### config.mk
export PLATFORM = ihp-sg13g2
export DESIGN_NAME = kd_tree_root_ctrl
export DESIGN_NICKNAME = d
export VERILOG_FILES = /design/src/rtl/kd_tree_root_ctrl.sv
export SDC_FILE = /design/constraint.sdc
export NUM_CORES = 1
export LEC_CHECK = 0
export BUFFER_PORTS_ARGS = -buffer_cell sg13g2_buf_2
export CAP_MARGIN = 40
export CORE_MARGIN = 20
export CORE_UTILIZATION = 33
export DETAILED_ROUTE_END_ITERATION = 10
export GPL_TIMING_DRIVEN = 0
export SYNTH_ARGS = -nofsm -noshare
export SYNTH_HDL_FRONTEND = slang
export SYNTH_SLANG_ARGS = --single-unit
### constraint.sdc
create_clock -name clk -period 2.9 [get_ports clk]
set_input_delay 0.145 -clock clk [delete_from_list [all_inputs] [get_ports clk]]
set_output_delay 0.145 -clock clk [all_outputs]
set_load 0.005 [all_outputs]
### src/rtl/kd_tree_root_ctrl.sv
// Bring-up sequencer above the kd-tree root: reset, center fill, sort-axis config.
// Optional per-phase watchdog enabled by defining KD_ROOT_CTRL_TIMEOUT_EN.
module kd_tree_root_ctrl #(
  parameter int DATA_W      = 24,
  parameter int CMD_W       = 5,
  parameter int NUM_CENTERS = 7,
  parameter int CNT_W       = 4,
  parameter int TIMEOUT     = 1023
) (
  input  logic              clk,
  input  logic              rst,
  input  logic              start,
  input  logic [1:0]        sort_axis,
  input  logic [DATA_W-1:0] center_data,
  input  logic              center_valid,
  output logic              center_ready,
  output logic [CMD_W-1:0]  cmd_to_root,
  output logic [DATA_W-1:0] data_to_root,
  input  logic [CMD_W-1:0]  cmd_from_root,
  output logic              busy,
  output logic              done,
  output logic              error,
  output logic [1:0]        err_code,
  output logic [CNT_W-1:0]  fill_count
);

  localparam logic [CMD_W-1:0] CMD_NOP       = CMD_W'(5'b00000);
  localparam logic [CMD_W-1:0] CMD_RST       = CMD_W'(5'b11111);
  localparam logic [CMD_W-1:0] CMD_RST_DONE  = CMD_W'(5'b11110);
  localparam logic [CMD_W-1:0] CMD_FILL      = CMD_W'(5'b00001);
  localparam logic [CMD_W-1:0] CMD_FILL_DONE = CMD_W'(5'b00101);
  localparam logic [CMD_W-1:0] CMD_AXIS      = CMD_W'(5'b00010);
  localparam logic [CMD_W-1:0] CMD_AXIS_DONE = CMD_W'(5'b00111);
  localparam logic [CNT_W-1:0] FILL_TARGET   = CNT_W'(NUM_CENTERS);

  typedef enum logic [2:0] {
    S_IDLE, S_RST, S_FILL, S_AXIS, S_DONE, S_ERR
  } state_t;

  state_t            state_q, state_d;
  logic [CMD_W-1:0]  cmd_q, cmd_d;
  logic [DATA_W-1:0] data_q, data_d;
  logic              busy_q, busy_d;
  logic              done_q, done_d;
  logic              error_q, error_d;
  logic [1:0]        err_q, err_d;
  logic [CNT_W-1:0]  fill_q, fill_d;
  logic [1:0]        axis_q, axis_d;
  logic              handshake;

  assign center_ready = (state_q == S_FILL) && (fill_q < FILL_TARGET);
  assign handshake    = center_ready && center_valid;

`ifdef KD_ROOT_CTRL_TIMEOUT_EN
  localparam int TMO_W = $clog2(TIMEOUT + 1);
  logic [TMO_W-1:0] tmo_q, tmo_d;
  logic             tmo_expired;
  assign tmo_expired = (tmo_q == TMO_W'(TIMEOUT - 1));
`else
  logic unused_timeout;
  assign unused_timeout = ^32'(TIMEOUT);
`endif

  always_comb begin
    state_d = state_q;
    cmd_d   = CMD_NOP;
    data_d  = '0;
    done_d  = 1'b0;
    err_d   = err_q;
    fill_d  = fill_q;
    axis_d  = axis_q;

    unique case (state_q)
      S_RST: begin
        if (cmd_from_root == CMD_RST_DONE) begin
          state_d = S_FILL;
        end else begin
          cmd_d = CMD_RST;
        end
      end
      S_FILL: begin
        if (handshake) begin
          fill_d = fill_q + 1'b1;
          cmd_d  = CMD_FILL;
          data_d = center_data;
        end else if (fill_q == FILL_TARGET) begin
          cmd_d = CMD_FILL;
        end
        if (cmd_from_root == CMD_FILL_DONE) begin
          if (fill_q < FILL_TARGET) begin
            state_d = S_ERR;
            err_d   = 2'd1;
            cmd_d   = CMD_NOP;
            data_d  = '0;
          end else begin
            state_d = S_AXIS;
            cmd_d   = CMD_AXIS;
            data_d  = DATA_W'(axis_q);
          end
        end
      end
      S_AXIS: begin
        if (cmd_from_root == CMD_AXIS_DONE) begin
          state_d = S_DONE;
          done_d  = 1'b1;
        end else begin
          cmd_d  = CMD_AXIS;
          data_d = DATA_W'(axis_q);
        end
      end
      default: begin
        if (start) begin
          state_d = S_RST;
          cmd_d   = CMD_RST;
          err_d   = 2'd0;
          fill_d  = '0;
          axis_d  = sort_axis;
        end
      end
    endcase

`ifdef KD_ROOT_CTRL_TIMEOUT_EN
    // A completion code already moved the state this cycle, so it beats the watchdog.
    tmo_d = (state_d != state_q) ? '0 : tmo_q + 1'b1;
    if ((state_q == S_RST || state_q == S_FILL || state_q == S_AXIS) &&
        state_d == state_q && tmo_expired) begin
      state_d = S_ERR;
      err_d   = 2'd2;
      cmd_d   = CMD_NOP;
      data_d  = '0;
    end
`endif

    busy_d  = (state_d == S_RST) || (state_d == S_FILL) || (state_d == S_AXIS);
    error_d = (state_d == S_ERR);
  end

  always_ff @(posedge clk or posedge rst) begin
    if (rst) begin
      state_q <= S_IDLE;
      cmd_q   <= CMD_NOP;
      data_q  <= '0;
      busy_q  <= 1'b0;
      done_q  <= 1'b0;
      error_q <= 1'b0;
      err_q   <= 2'd0;
      fill_q  <= '0;
      axis_q  <= 2'd0;
    end else begin
      state_q <= state_d;
      cmd_q   <= cmd_d;
      data_q  <= data_d;
      busy_q  <= busy_d;
      done_q  <= done_d;
      error_q <= error_d;
      err_q   <= err_d;
      fill_q  <= fill_d;
      axis_q  <= axis_d;
    end
  end

`ifdef KD_ROOT_CTRL_TIMEOUT_EN
  always_ff @(posedge clk or posedge rst) begin
    if (rst) begin
      tmo_q <= '0;
    end else begin
      tmo_q <= tmo_d;
    end
  end
`endif

  assign cmd_to_root  = cmd_q;
  assign data_to_root = data_q;
  assign busy         = busy_q;
  assign done         = done_q;
  assign error        = error_q;
  assign err_code     = err_q;
  assign fill_count   = fill_q;

endmodule

* After elaboration in Yosys (flattened, before gate mapping)
Index checks and enable logic that the tools add are counted.
** Word-level totals
- Input bits :: 35
- Register bits :: 43
- Logic and storage cells :: 65
- Output and inout port bits :: 39
** Operators by class
- Bitwise operators :: 2
- Equality and inequality tests :: 14
- Add/subtract/negate cells :: 1
- Multiplexer cells :: 28
- Order comparisons :: 1
- Reductions and logical operators :: 10
** Operator list (count)
- two-way mux 24 bit :: 2
- one-hot mux 24 bit (2 select lines) :: 1
- two-way mux 3 bit :: 5
- two-way mux 5 bit :: 3
- one-hot mux 5 bit (3 select lines) :: 1
- two-way mux 2 bit :: 7
- == test 3 x 2 -> 1 bit, second input constant :: 4
- == test 5 x 3 -> 1 bit, second input constant :: 2
- one-hot mux 3 bit (3 select lines) :: 1
- two-way mux 4 bit :: 2
- one-hot mux 4 bit (2 select lines) :: 1
- == test 3 x 1 -> 1 bit, second input constant :: 2
- == test 5 bit, second input constant :: 1
- adder 4 x 1 -> 4 bit, second input constant :: 1
- == test 4 x 3 -> 1 bit, second input constant :: 1
- less-than comparator 4 x 3 -> 1 bit, second input constant :: 1
- two-way mux 1 bit :: 4
- inequality test 2 x 1 -> 1 bit, second input constant :: 2
- one-hot mux 2 bit (2 select lines) :: 1
- AND reduction 4 bit :: 1
- == test 3 bit, second input constant :: 1
- AND reduction 3 bit :: 1
- OR reduction 3 bit :: 1
- logical AND 1 bit :: 2
- 6 further kinds :: 8

* Longest topological paths before layout
Gate-level depths: netlist (run 1).
- Depth in word-level cells :: 7
- Mapped depth :: 6
- Mapped depth without buffers :: 5

* Worst setup path before layout (run 1)
OpenSTA, ideal clock, no wires.
- Kind :: reg2reg
- From :: register state_q[1]
- To :: register data_q[10], in the netlist data_to_root[10]
- Library setup time :: 0.116 ns
- Buffers on the path :: 1
- Period minus slack after synthesis :: 1.046 ns
- Setup slack :: 1.854 ns
- Data arrival time :: 0.930 ns
- Stages on the path, launching flop included :: 6
- Cell sequence :: dfrbpq_1 > nor2b_2 > nand4_1 > nor2_2 > buf_8 > and2_1
** On the way
- Longest elaborated chain between the ends :: 6
- Elaborated cells between the ends (all ways) :: 7
- Those cells by class :: eq/ne: 2; mux: 3; reduce/logical: 2
** Ends and longest elaborated chain
- start, declared :: RTL line 40 : state_t state_q, state_d;
- start signal, assigned :: RTL line 150 : state_q <= state_d;
- == test 3 x 2 -> 1 bit :: RTL line 51, 73
- logical AND 1 bit :: RTL line 51 : assign center_ready = (state_q == S_FILL) && (fill_q < FILL_TARGET);
- logical AND 1 bit :: RTL line 52 : assign handshake = center_ready && center_valid;
- two-way mux 24 bit :: RTL line 82 : if (handshake) begin
- two-way mux 24 bit :: RTL line 89 : if (cmd_from_root == CMD_FILL_DONE) begin
- one-hot mux 24 bit (2 select lines) * :: RTL line 73 : unique case (state_q)
- net data_d[10] :: RTL line 42 : logic [DATA_W-1:0] data_q, data_d;
- end signal, assigned :: RTL line 152 : data_q <= data_d;
- end, declared :: RTL line 42
Mark *: on every way through the listed nets, which the timed path passes. The rest lies on a longest branch.
A chain may end at the register's enable or synchronous reset.

* Worst setup path after layout (run 1)
- From :: register state_q[1]
- To :: register data_q[20], in the netlist data_to_root[20]
Same word-level chain as after synthesis.

==> run_results.csv, run 1 <==
group,metric,value,unit
status,status,"finished, final reports clean",
global_routing,grt_pass1_wl,9130,um
detailed_routing,drc,0,
floorplan,tap_cells,0,
logic_synthesis,synth_area,2980,um2
placed_design,io_buffers,72,
pwr,p_seq_share,65.4,%
timing,rsz0062_at_grt,"no",
logic_synthesis,syn_inst,150,
cells_and_area,n_antenna_cell,0,
pwr,p_leak,317,nW
timing,skew,0.00361,ns
clock_network,insertion_delay,0.23,ns
logic_synthesis,synth_nets,185,
clock_network,path_clk_slew,0.04,ns
timing,fmax,0.722,GHz
floorplan,die_x,135,um
run,drv_cap,0,
timing,final-setup-viol-count,0,
logic_synthesis,yosysTopAreaCellShare,65.8,%
floorplan,ios,74,
pwr,internal_power,1.11,mW
clock_network,htreeDepth,3,
logic_synthesis,yosysWarnings,1,
timing,slew_violations,0,
placed_design,dp_hpwl,5030,um
logic_synthesis,synth_common_cells,"dfrbpq_1, and2_1, inv_1",
global_routing,track_usage,4.82,%
detailed_routing,drt-vias-per-instance,5.24,
timing,fin_tns_setup,0,ns
worst_setup_path,crit_required,3.01,ns
global_routing,grt_pass1_vias,1334,
clock_network,ctsHoldBuffers,0,
logic_synthesis,yosysTopAreaCell,"dfrbpq_1",
timing,worstMarginPinSlew,0.295,ns
timing,final.period_utilization,47.8,%
cells_and_area,drive_above_1_share,36.3,%
timing,drv_fanout,0,
detailed_routing,routedWlPerCell,25.7,um
logic_synthesis,synth_area_leaders,"dfrbpq_1, and2_1, o21ai_1",
clock_network,root_buffer,"buf_4",
placed_design,place.gp.congestion,0.495,
timing,timing.final.ws_setup,1.51,ns
worst_setup_path,crit_fanout,8,
clock_network,cts-buffers-inserted,9,
timing,fin_crit,1.39,ns
logic_synthesis,post_synth_num_cell_types,26,
worst_setup_path,path_cells,"nor2b_2, nand4_1, nor2_2, buf_8, buf_1, and2_1",
global_routing,antenna_found_initial,0,
clock_network,cts_setup_buffers,0,
detailed_routing,routedLengthmetal2,2910,um
logic_synthesis,seq_area_frac_synth,65.8,%
cells_and_area,synthToLayoutAreaGrowth,28.5,%
placed_design,dpl_worst_slack,1.50,ns
floorplan,die-area,18200,um2
logic_synthesis,ys.flop_type,"dfrbpq_1",
pwr,powerDensity,362,nW/um2
cells_and_area,fin_cells,240,
pwr,p_comb_share,18.0,%
worst_setup_path,cp-end-kind,"flop",
pwr,pwr-share-clk,16.6,%
clock_network,cts_tree,"built",
logic_synthesis,synth.most_common_cell,"dfrbpq_1",
floorplan,coreArea,8580,um2
pwr,vdd_drop_max,0.00204,V
detailed_routing,postRouteAntennaNets,0,
pwr,p_total,1.39,mW
floorplan,die_h,135,um
detailed_routing,wl_metal3,3210,um
cells_and_area,nFillCells,519,
timing,fin_hold_ws,0.0644,ns
global_routing,grt_max_degree,9,
clock_network,clockBufferDepth,2,
placed_design,dp_cells,231,
logic_synthesis,synth-seq-cells,40,
global_routing,overflow,0,
logic_synthesis,avgSynthCellArea,19.8,um2
floorplan,row_count,24,
detailed_routing,vias,1257,
clock_network,numClockSinks,40,
worst_setup_path,critPathMaxStageDelay,0.26,ns
worst_setup_path,critPathKind,"reg -> reg",
worst_setup_path,cp_slowest_cell,"dfrbpq_1",
detailed_routing,dr.pass1.iters,4,
pwr,power.share.switching,19.7,%
min_path,hold_class,"in -> reg",
pwr,switchingPower,0.273,mW
timing,max_slew_margin,88.2,%
worst_setup_path,cp-start-kind,"flop",
worst_setup_path,cp.arrival,1.49,ns
detailed_routing,routed_wl,6160,um
clock_network,cts_resized,0,
detailed_routing,drt_first_iter_violations,56,
floorplan,initial_core_util,34.7,%
worst_setup_path,r2r_slack,1.51,ns
detailed_routing,metal4WireLength,42,um
cells_and_area,finalNetCount,277,
timing,hold_violations,0,
[power groups by stage]
stage,Clock (mW),Combinational (mW),Sequential [mW]
final,0.230,0.249,0.907
after global routing,0.261,0.282,0.913
after CTS,0.239,0.257,0.907
after detailed placement,0,0.256,0.916
after global placement,0,0.250,0.916
after floorplan,0,0.142,0.911
[through the flow]
step	util (%)	area [um2]
global route	44.6	3830
finish	44.6	3830
floorplan	-	2980
detailed placement	43.1	3700
global placement	42.3	3630
CTS	44.6	3830
[final timing paths]
check | cells after the start | from | endpoint
hold reg to reg | 2 | axis_q[0]$_DFFE_PP0P_ | data_to_root[0]$_DFF_PP0_
min in group asynchronous | 4 | rst | done$_DFF_PP0_
max in group asynchronous | 5 | rst | data_to_root[12]$_DFF_PP0_
hold / removal | 2 | center_data[2] | data_to_root[2]$_DFF_PP0_
setup / recovery | 6 | state_q[1]$_DFF_PP0_ | data_to_root[20]$_DFF_PP0_
setup reg to reg | 6 | state_q[1]$_DFF_PP0_ | data_to_root[20]$_DFF_PP0_
[state kept, by name, indices dropped and copies added (netlist names)]
| signal | cells |
|---|---|
| axis_q | 2 |
| busy | 1 |
| cmd_to_root | 3 |
| data_to_root | 24 |
| done | 1 |
| err_code | 1 |
| error | 1 |
| fill_count | 4 |
| state_q | 3 |
[routing by layer]
layer	part of all wire [%]	GRT usage (%)	vias up
Metal1	-	-	705
Metal4	0.68	0	0
Metal3	52	8.64	8
Metal2	47	10.9	544
Metal5	0	0	-
[worst max-delay path, delay by kind of cell, from the launching register on]
kind / cells / cell delay (ns)
buffers and inverters: 2 / 0.27
flip-flops: 1 / 0.26
AND/OR/NAND/NOR: 4 / 0.74
[kinds of logic (layout without fill, tap and decap cells)]
| logic type | count (synthesis) | count (layout) | synth area share [%] |
|---|---|---|---|
| AOI/OAI and AO/OA | 18 | 18 | 6.03 |
| DFF | 40 | 40 | 65.8 |
| buffers and inverters | 21 | 111 | 5.42 |
| muxes | 3 | 3 | 1.83 |
| other | 1 | 1 | 0.244 |
| and+or+nand+nor | 67 | 67 | 20.7 |
[cell type report]
cell class              instances  area [um2]  area share, %
flip-flops and latches         40        1960           51.2
multi-input cells              88         849           22.2
repair buffers                 81         719           18.8
clock buffers                   9         131           3.41
plain buffers                   7        85.3           2.23
inverters                      14        76.2           1.99
tie cells                       1        7.26          0.190
[placed cells by master (no fill, tap or decap), drive strengths merged]
cell type  netlist  layout
buf              7      97
o21ai           11      11
tielo            1       1
inv             14      14
and4             1       1
nand4            1       1
a22oi            2       2
nand2            8       8
and3             2       2
a21oi            2       2
nor2b            3       3
nor2             7       7
nor4             5       5
a221oi           1       1
nor3             2       2
nand2b           5       5
and2            26      26
dfrbpq          40      40
nand3            6       6
mux2             3       3
a21o             2       2
or2              1       1
Note: power is estimated with default switching activity, not from simulation.
==> inputs of run 2 (changes only) <==
ABC_AREA = 1   (was unset)
clock period = 1.44 ns   (was 2.9 ns; I/O delays follow)
==> run_results.csv, run 2 <==
group,metric,value,unit
status,status,"finished, final reports clean",
floorplan,coreArea,8620,um2
logic_synthesis,synth_common_cells,"dfrbpq_1, nand2_1, nor2b_2",
placed_design,placed_area,3720,um2
placed_design,place.gp.congestion,0.512,
cells_and_area,finalNetCount,304,
logic_synthesis,synth-seq-cells,40,
logic_synthesis,synth_area,3010,um2
timing,final.period_utilization,89.0,%
logic_synthesis,yosysWarnings,1,
cells_and_area,final_common_cell,"buf_2",
timing,final-setup-viol-count,0,
logic_synthesis,post_synth_num_cell_types,23,
timing,hold_violations,0,
logic_synthesis,avgSynthCellArea,19.7,um2
clock_network,cts-buffers-inserted,9,
floorplan,row_count,24,
worst_setup_path,cp_slowest_cell,"dfrbpq_1",
floorplan,die_x,135,um
min_path,hold_class,"in -> reg",
min_path,holdPathStages,3,
placed_design,dp_hpwl,5030,um
pwr,p_leak,301,nW
logic_synthesis,synth_nets,188,
logic_synthesis,yosysTopAreaCellShare,65.2,%
detailed_routing,drt-vias-per-instance,4.84,
detailed_routing,drc,0,
worst_setup_path,path_depth,10,
clock_network,cts_tree,"built",
floorplan,initial_core_util,34.9,%
logic_synthesis,synth_area_leaders,"dfrbpq_1, nor2b_2, nand2_1",
placed_design,io_buffers,72,
min_path,hold_end,"data_to_root[1]$_DFF_PP0_",
clock_network,numClockSinks,40,
cells_and_area,synthToLayoutAreaGrowth,40.8,%
detailed_routing,routedLengthmetal2,3620,um
worst_setup_path,critPathMaxStageDelay,0.21,ns
worst_setup_path,cp-start-kind,"flop",
logic_synthesis,synth.most_common_cell,"dfrbpq_1",
global_routing,overflow,0,
global_routing,grt_pass1_wl,9630,um
worst_setup_path,worst_path_dominant_cell_family,"simple AND/OR/NAND/NOR gates",
timing,rsz0062_at_grt,"no",
floorplan,die-area,18300,um2
pwr,powerDensity,658,nW/um2
detailed_routing,topRoutingLayerUsed,"Metal3",
floorplan,ios,74,
logic_synthesis,yosysTopAreaCell,"dfrbpq_1",
worst_setup_path,r2r_end,"data_to_root[10]$_DFF_PP0_",
cells_and_area,drive_above_1_share,43.1,%
worst_setup_path,cp-end-kind,"flop",
worst_setup_path,crit_required,1.54,ns
placed_design,dp_cells,233,
cells_and_area,fin_cells,267,
clock_network,clockBufferDepth,2,
run,drv_cap,0,
worst_setup_path,rr_startpoint,"state_q[1]$_DFF_PP0_",
timing,fmax,0.780,GHz
detailed_routing,dr.pass1.iters,4,
clock_network,path_clk_slew,0.04,ns
logic_synthesis,ys.flop_type,"dfrbpq_1",
min_path,hp-start,"center_data[1]",
floorplan,die_h,135,um
worst_setup_path,crit_fanout,8,
pwr,vdd_drop_max,0.00450,V
clock_network,htreeDepth,3,
timing,fin_crit,1.28,ns
cells_and_area,largest_reg_flops,24,
global_routing,antenna_found_initial,0,
worst_setup_path,critPathKind,"reg -> reg",
timing,skew,0.00531,ns
cells_and_area,n_antenna_cell,0,
worst_setup_path,r2r_slack,0.16,ns
clock_network,root_buffer,"buf_4",
detailed_routing,metal4WireLength,0,um
global_routing,track_usage,5.08,%
worst_setup_path,path_cells,"inv_2, nor3_2, inv_2, nor2_2, nand2_2, inv_4, nand2_2, buf_8, buf_2, nor2b_2",
detailed_routing,vias,1293,
cells_and_area,final_cell_area,4230,um2
logic_synthesis,syn_inst,153,
global_routing,grt_max_degree,9,
timing,drv_fanout,0,
timing,fin_tns_setup,0,ns
timing,worstMarginPinSlew,0.232,ns
global_routing,grt_pass1_vias,1393,
cells_and_area,nFillCells,511,
floorplan,tap_cells,0,
detailed_routing,drt_first_iter_violations,39,
worst_setup_path,cp.arrival,1.38,ns
timing,slew_violations,0,
cells_and_area,multi_input_area,855,um2
cells_and_area,final_cell_mix,"buf_2, dfrbpq_1, nand2_1",
detailed_routing,postRouteAntennaNets,0,
timing,max_slew_margin,90.7,%
detailed_routing,routed_wl,6450,um
clock_network,insertion_delay,0.22,ns
logic_synthesis,seq_area_frac_synth,65.2,%
cells_and_area,seqCellArea,1960,um2
worst_setup_path,ff2ff_path_depth,10,
detailed_routing,routedWlPerCell,24.2,um
detailed_routing,wl_metal3,2830,um
worst_setup_path,path_buf_inv,5,
-- run 2: metal layers --
metal	GRT usage (%)	vias up
Metal1	-	733
Metal2	13.4	560
Metal3	7.63	0
Metal4	0	0
Metal5	0	-
-- run 2: worst max-delay path by stage --
| stage | slack (ns) | endpoint | from |
|---|---|---|---|
| floorplan | 0.44 | data_to_root[10]$_DFF_PP0_ | state_q[2]$_DFF_PP0_ |
| global placement | 0.13 | done$_DFF_PP0_ | rst |
| detailed placement | 0.05 | data_to_root[20]$_DFF_PP0_ | state_q[2]$_DFF_PP0_ |
| CTS | 0.04 | data_to_root[15]$_DFF_PP0_ | state_q[1]$_DFF_PP0_ |
| finish | 0.16 | data_to_root[10]$_DFF_PP0_ | state_q[1]$_DFF_PP0_ |
| global route | 0.04 | data_to_root[21]$_DFF_PP0_ | state_q[1]$_DFF_PP0_ |
-- run 2: layout make-up --
cell class                 instances  area share (%)
clock buffer                       9            3.09
timing repair buffer             105            25.9
sequential                        40            46.3
tie                                1           0.171
inverter                          18            2.53
multi-input combinational         88            20.2
buffer                             6            1.84
-- run 2: tightest hold or removal path, stage by stage --
cell and delay (ns):
buf_2 0.06, inv_1 0.03, o21ai_1 0.05
-- run 2: repair_timing --
item / 4_1_cts / 5_1_grt
hold endpoints to repair: 19 / 3
setup endpoints to repair: 0 / 16
gates resized for setup: 0 / 2
hold buffers: 19 / 3
setup buffers: 0 / 3
-- run 2: per-stage QoR --
stage	setup slack (ns)	utilization (%)	hold WS (ns)	power (mW)
global placement	0.131	42.4	0.229	2.29
floorplan	0.443	-	0.162	2.08
detailed placement	0.0484	43.1	0.229	2.31
finish	0.158	49.1	0.0251	2.78
CTS	0.0360	48.2	0.000133	2.81
global route	0.0438	49.1	0.00787	2.91
-- run 2: kinds of logic (layout without fill, tap and decap cells) --
family,Yosys count,in the layout,share of synthesized area (%)
AND/OR/NAND/NOR,74,74,23.5
flip-flops,40,40,65.2
buffers and inverters,24,138,6.16
multiplexers,2,2,1.21
other,1,1,0.241
AO/OA/AOI/OAI,12,12,3.74
-- run 2: where the power goes --
part | internal (mW) | switching (mW)
logic | 0.282 | 0.228
clock network | 0.229 | 0.234
registers | 1.75 | 0.0610
total | 2.26 | 0.522
==> inputs of run 3 (changes only) <==
BUFFER_PORTS_ARGS = unset   (was -buffer_cell sg13g2_buf_2)
CORE_ASPECT_RATIO = 0.7   (was unset)
DONT_BUFFER_PORTS = 1   (was unset)
PLACE_DENSITY = 0.59   (was unset)
==> run_results.csv, run 3 (synthesized netlist as in run 2, its figures left out) <==
group,metric,value,unit
timing,rsz0062_at_grt,"no",
worst_setup_path,cp.arrival,1.40,ns
cells_and_area,fin_cells,200,
worst_setup_path,crit_fanout,8,
cells_and_area,final_cell_area,3650,um2
cells_and_area,seqCellArea,1960,um2
min_path,hold_class,"in -> reg",
timing,drv_fanout,0,
timing,hold_violations,0,
timing,final.period_utilization,89.8,%
detailed_routing,routedLengthmetal2,3880,um
worst_setup_path,crit_required,1.54,ns
detailed_routing,routedWlPerCell,32.9,um
timing,final-setup-viol-count,0,
clock_network,numClockSinks,40,
cells_and_area,final_cell_mix,"dfrbpq_1, dlygate4sd3_1, nand2_1",
clock_network,path_clk_slew,0.05,ns
timing,fin_hold_ws,0.0351,ns
timing,fmax,0.773,GHz
floorplan,die-area,18500,um2
detailed_routing,postRouteAntennaNets,0,
floorplan,die_x,154,um
floorplan,die_h,120,um
clock_network,insertion_delay,0.23,ns
cells_and_area,nFillCells,513,
worst_setup_path,cp-start-kind,"flop",
placed_design,placed_area,3070,um2
floorplan,tap_cells,0,
global_routing,track_usage,5.13,%
floorplan,coreArea,8600,um2
cells_and_area,n_antenna_cell,0,
global_routing,grt_pass1_vias,1221,
detailed_routing,dr.pass1.iters,4,
floorplan,ios,74,
timing,max_slew_margin,90.6,%
cells_and_area,drive_above_1_share,21.5,%
clock_network,cts_tree,"built",
timing,worstMarginPinSlew,0.237,ns
status,status,"finished, final reports clean",
cells_and_area,synthToLayoutAreaGrowth,21.5,%
detailed_routing,drt-vias-per-instance,5.79,
cells_and_area,multi_input_area,855,um2
placed_design,dp_cells,162,
clock_network,cts-buffers-inserted,9,
worst_setup_path,cp_slowest_cell,"dfrbpq_1",
clock_network,root_buffer,"buf_4",
detailed_routing,vias,1158,
pwr,powerDensity,737,nW/um2
global_routing,grt_pass1_wl,9710,um
worst_setup_path,cp-end-kind,"flop",
floorplan,initial_core_util,35.0,%
placed_design,io_buffers,0,
run,drv_cap,0,
timing,skew,0.00847,ns
pwr,vdd_drop_max,0.00737,V
placed_design,place.gp.congestion,0.508,
worst_setup_path,critPathKind,"reg -> reg",
timing,fin_tns_setup,0,ns
detailed_routing,metal4WireLength,70,um
worst_setup_path,critPathMaxStageDelay,0.22,ns
detailed_routing,wl_metal3,2620,um
placed_design,dp_hpwl,5040,um
clock_network,clockBufferDepth,2,
timing,slew_violations,0,
cells_and_area,largest_reg_flops,24,
global_routing,antenna_found_initial,0,
pwr,p_leak,332,nW
clock_network,htreeDepth,3,
floorplan,row_count,20,
timing,fin_crit,1.29,ns
detailed_routing,drc,0,
global_routing,overflow,0,
cells_and_area,finalNetCount,237,
detailed_routing,drt_first_iter_violations,63,
detailed_routing,routed_wl,6580,um
cells_and_area,post-route-util,42.5,%
cells_and_area,final_common_cell,"dfrbpq_1",
worst_setup_path,path_cells,"inv_2, nor3_2, inv_2, nor2_2, nand2_2, inv_4, nand2_2, buf_8, buf_2, nor2b_2",
global_routing,grt_max_degree,9,
-- run 3: changes by cell type in the layout (fill, tap and decap cells not counted), sizes merged --
cell,previous run,this run
buf,98,27
dlygate4sd3,22,26
-- run 3: final timing paths --
path | from | end | slack (ns) | cells after the start
worst max register to register | state_q[1]$_DFF_PP0_ | data_to_root[18]$_DFF_PP0_ | 0.15 | 10
max in group asynchronous | rst | done$_DFF_PP0_ | 0.85 | 4
worst min register to register | axis_q[1]$_DFFE_PP0P_ | data_to_root[1]$_DFF_PP0_ | 0.31 | 2
min in group asynchronous | rst | data_to_root[9]$_DFF_PP0_ | 0.11 | 2
worst max-delay path | state_q[1]$_DFF_PP0_ | data_to_root[18]$_DFF_PP0_ | 0.15 | 10
worst min-delay path | cmd_from_root[4] | done$_DFF_PP0_ | 0.04 | 3
-- run 3: critical path, delay by kind of cell (launching register included) --
| kind | cells | cell delay [ns] |
|---|---|---|
| buf+inv | 5 | 0.42 |
| flops | 1 | 0.22 |
| simple gates | 5 | 0.54 |
-- run 3: report_power, final --
part	switching [mW]	internal (mW)	total (mW)
registers	0.0897	1.75	1.84
clock network	0.240	0.229	0.469
logic	0.194	0.187	0.382
total	0.524	2.17	2.69
-- run 3: cell type report --
cell class / count / share of cell area (%)
buffer: 6 / 2.14
timing repair buffer: 38 / 14.1
multi-input combinational: 88 / 23.4
inverter: 18 / 2.93
sequential: 40 / 53.7
tie: 1 / 0.199
clock buffer: 9 / 3.58
-- run 3: routing by layer --
metal / track usage (%) / share of wire, %
Metal2: 14.4 / 59
Metal3: 7.12 / 40
Metal4: 0 / 1.1
Metal5: 0 / 0
-- run 3: repair_timing --
item / CTS / global route
pin swaps: 1 / 0
endpoints found under the hold margin: 26 / 0
hold buffers: 26 / 0
gates resized for setup: 0 / 2
setup endpoints to repair: 16 / 16
setup buffers: 1 / 2
-- run 3: metrics by stage --
stage / setup slack (ns) / power (mW)
floorplan: 0.443 / 2.08
global route: 0.0304 / 2.81
global placement: 0.211 / 2.17
CTS: 0.00822 / 2.71
finish: 0.147 / 2.69
detailed placement: -0.0336 / 2.20
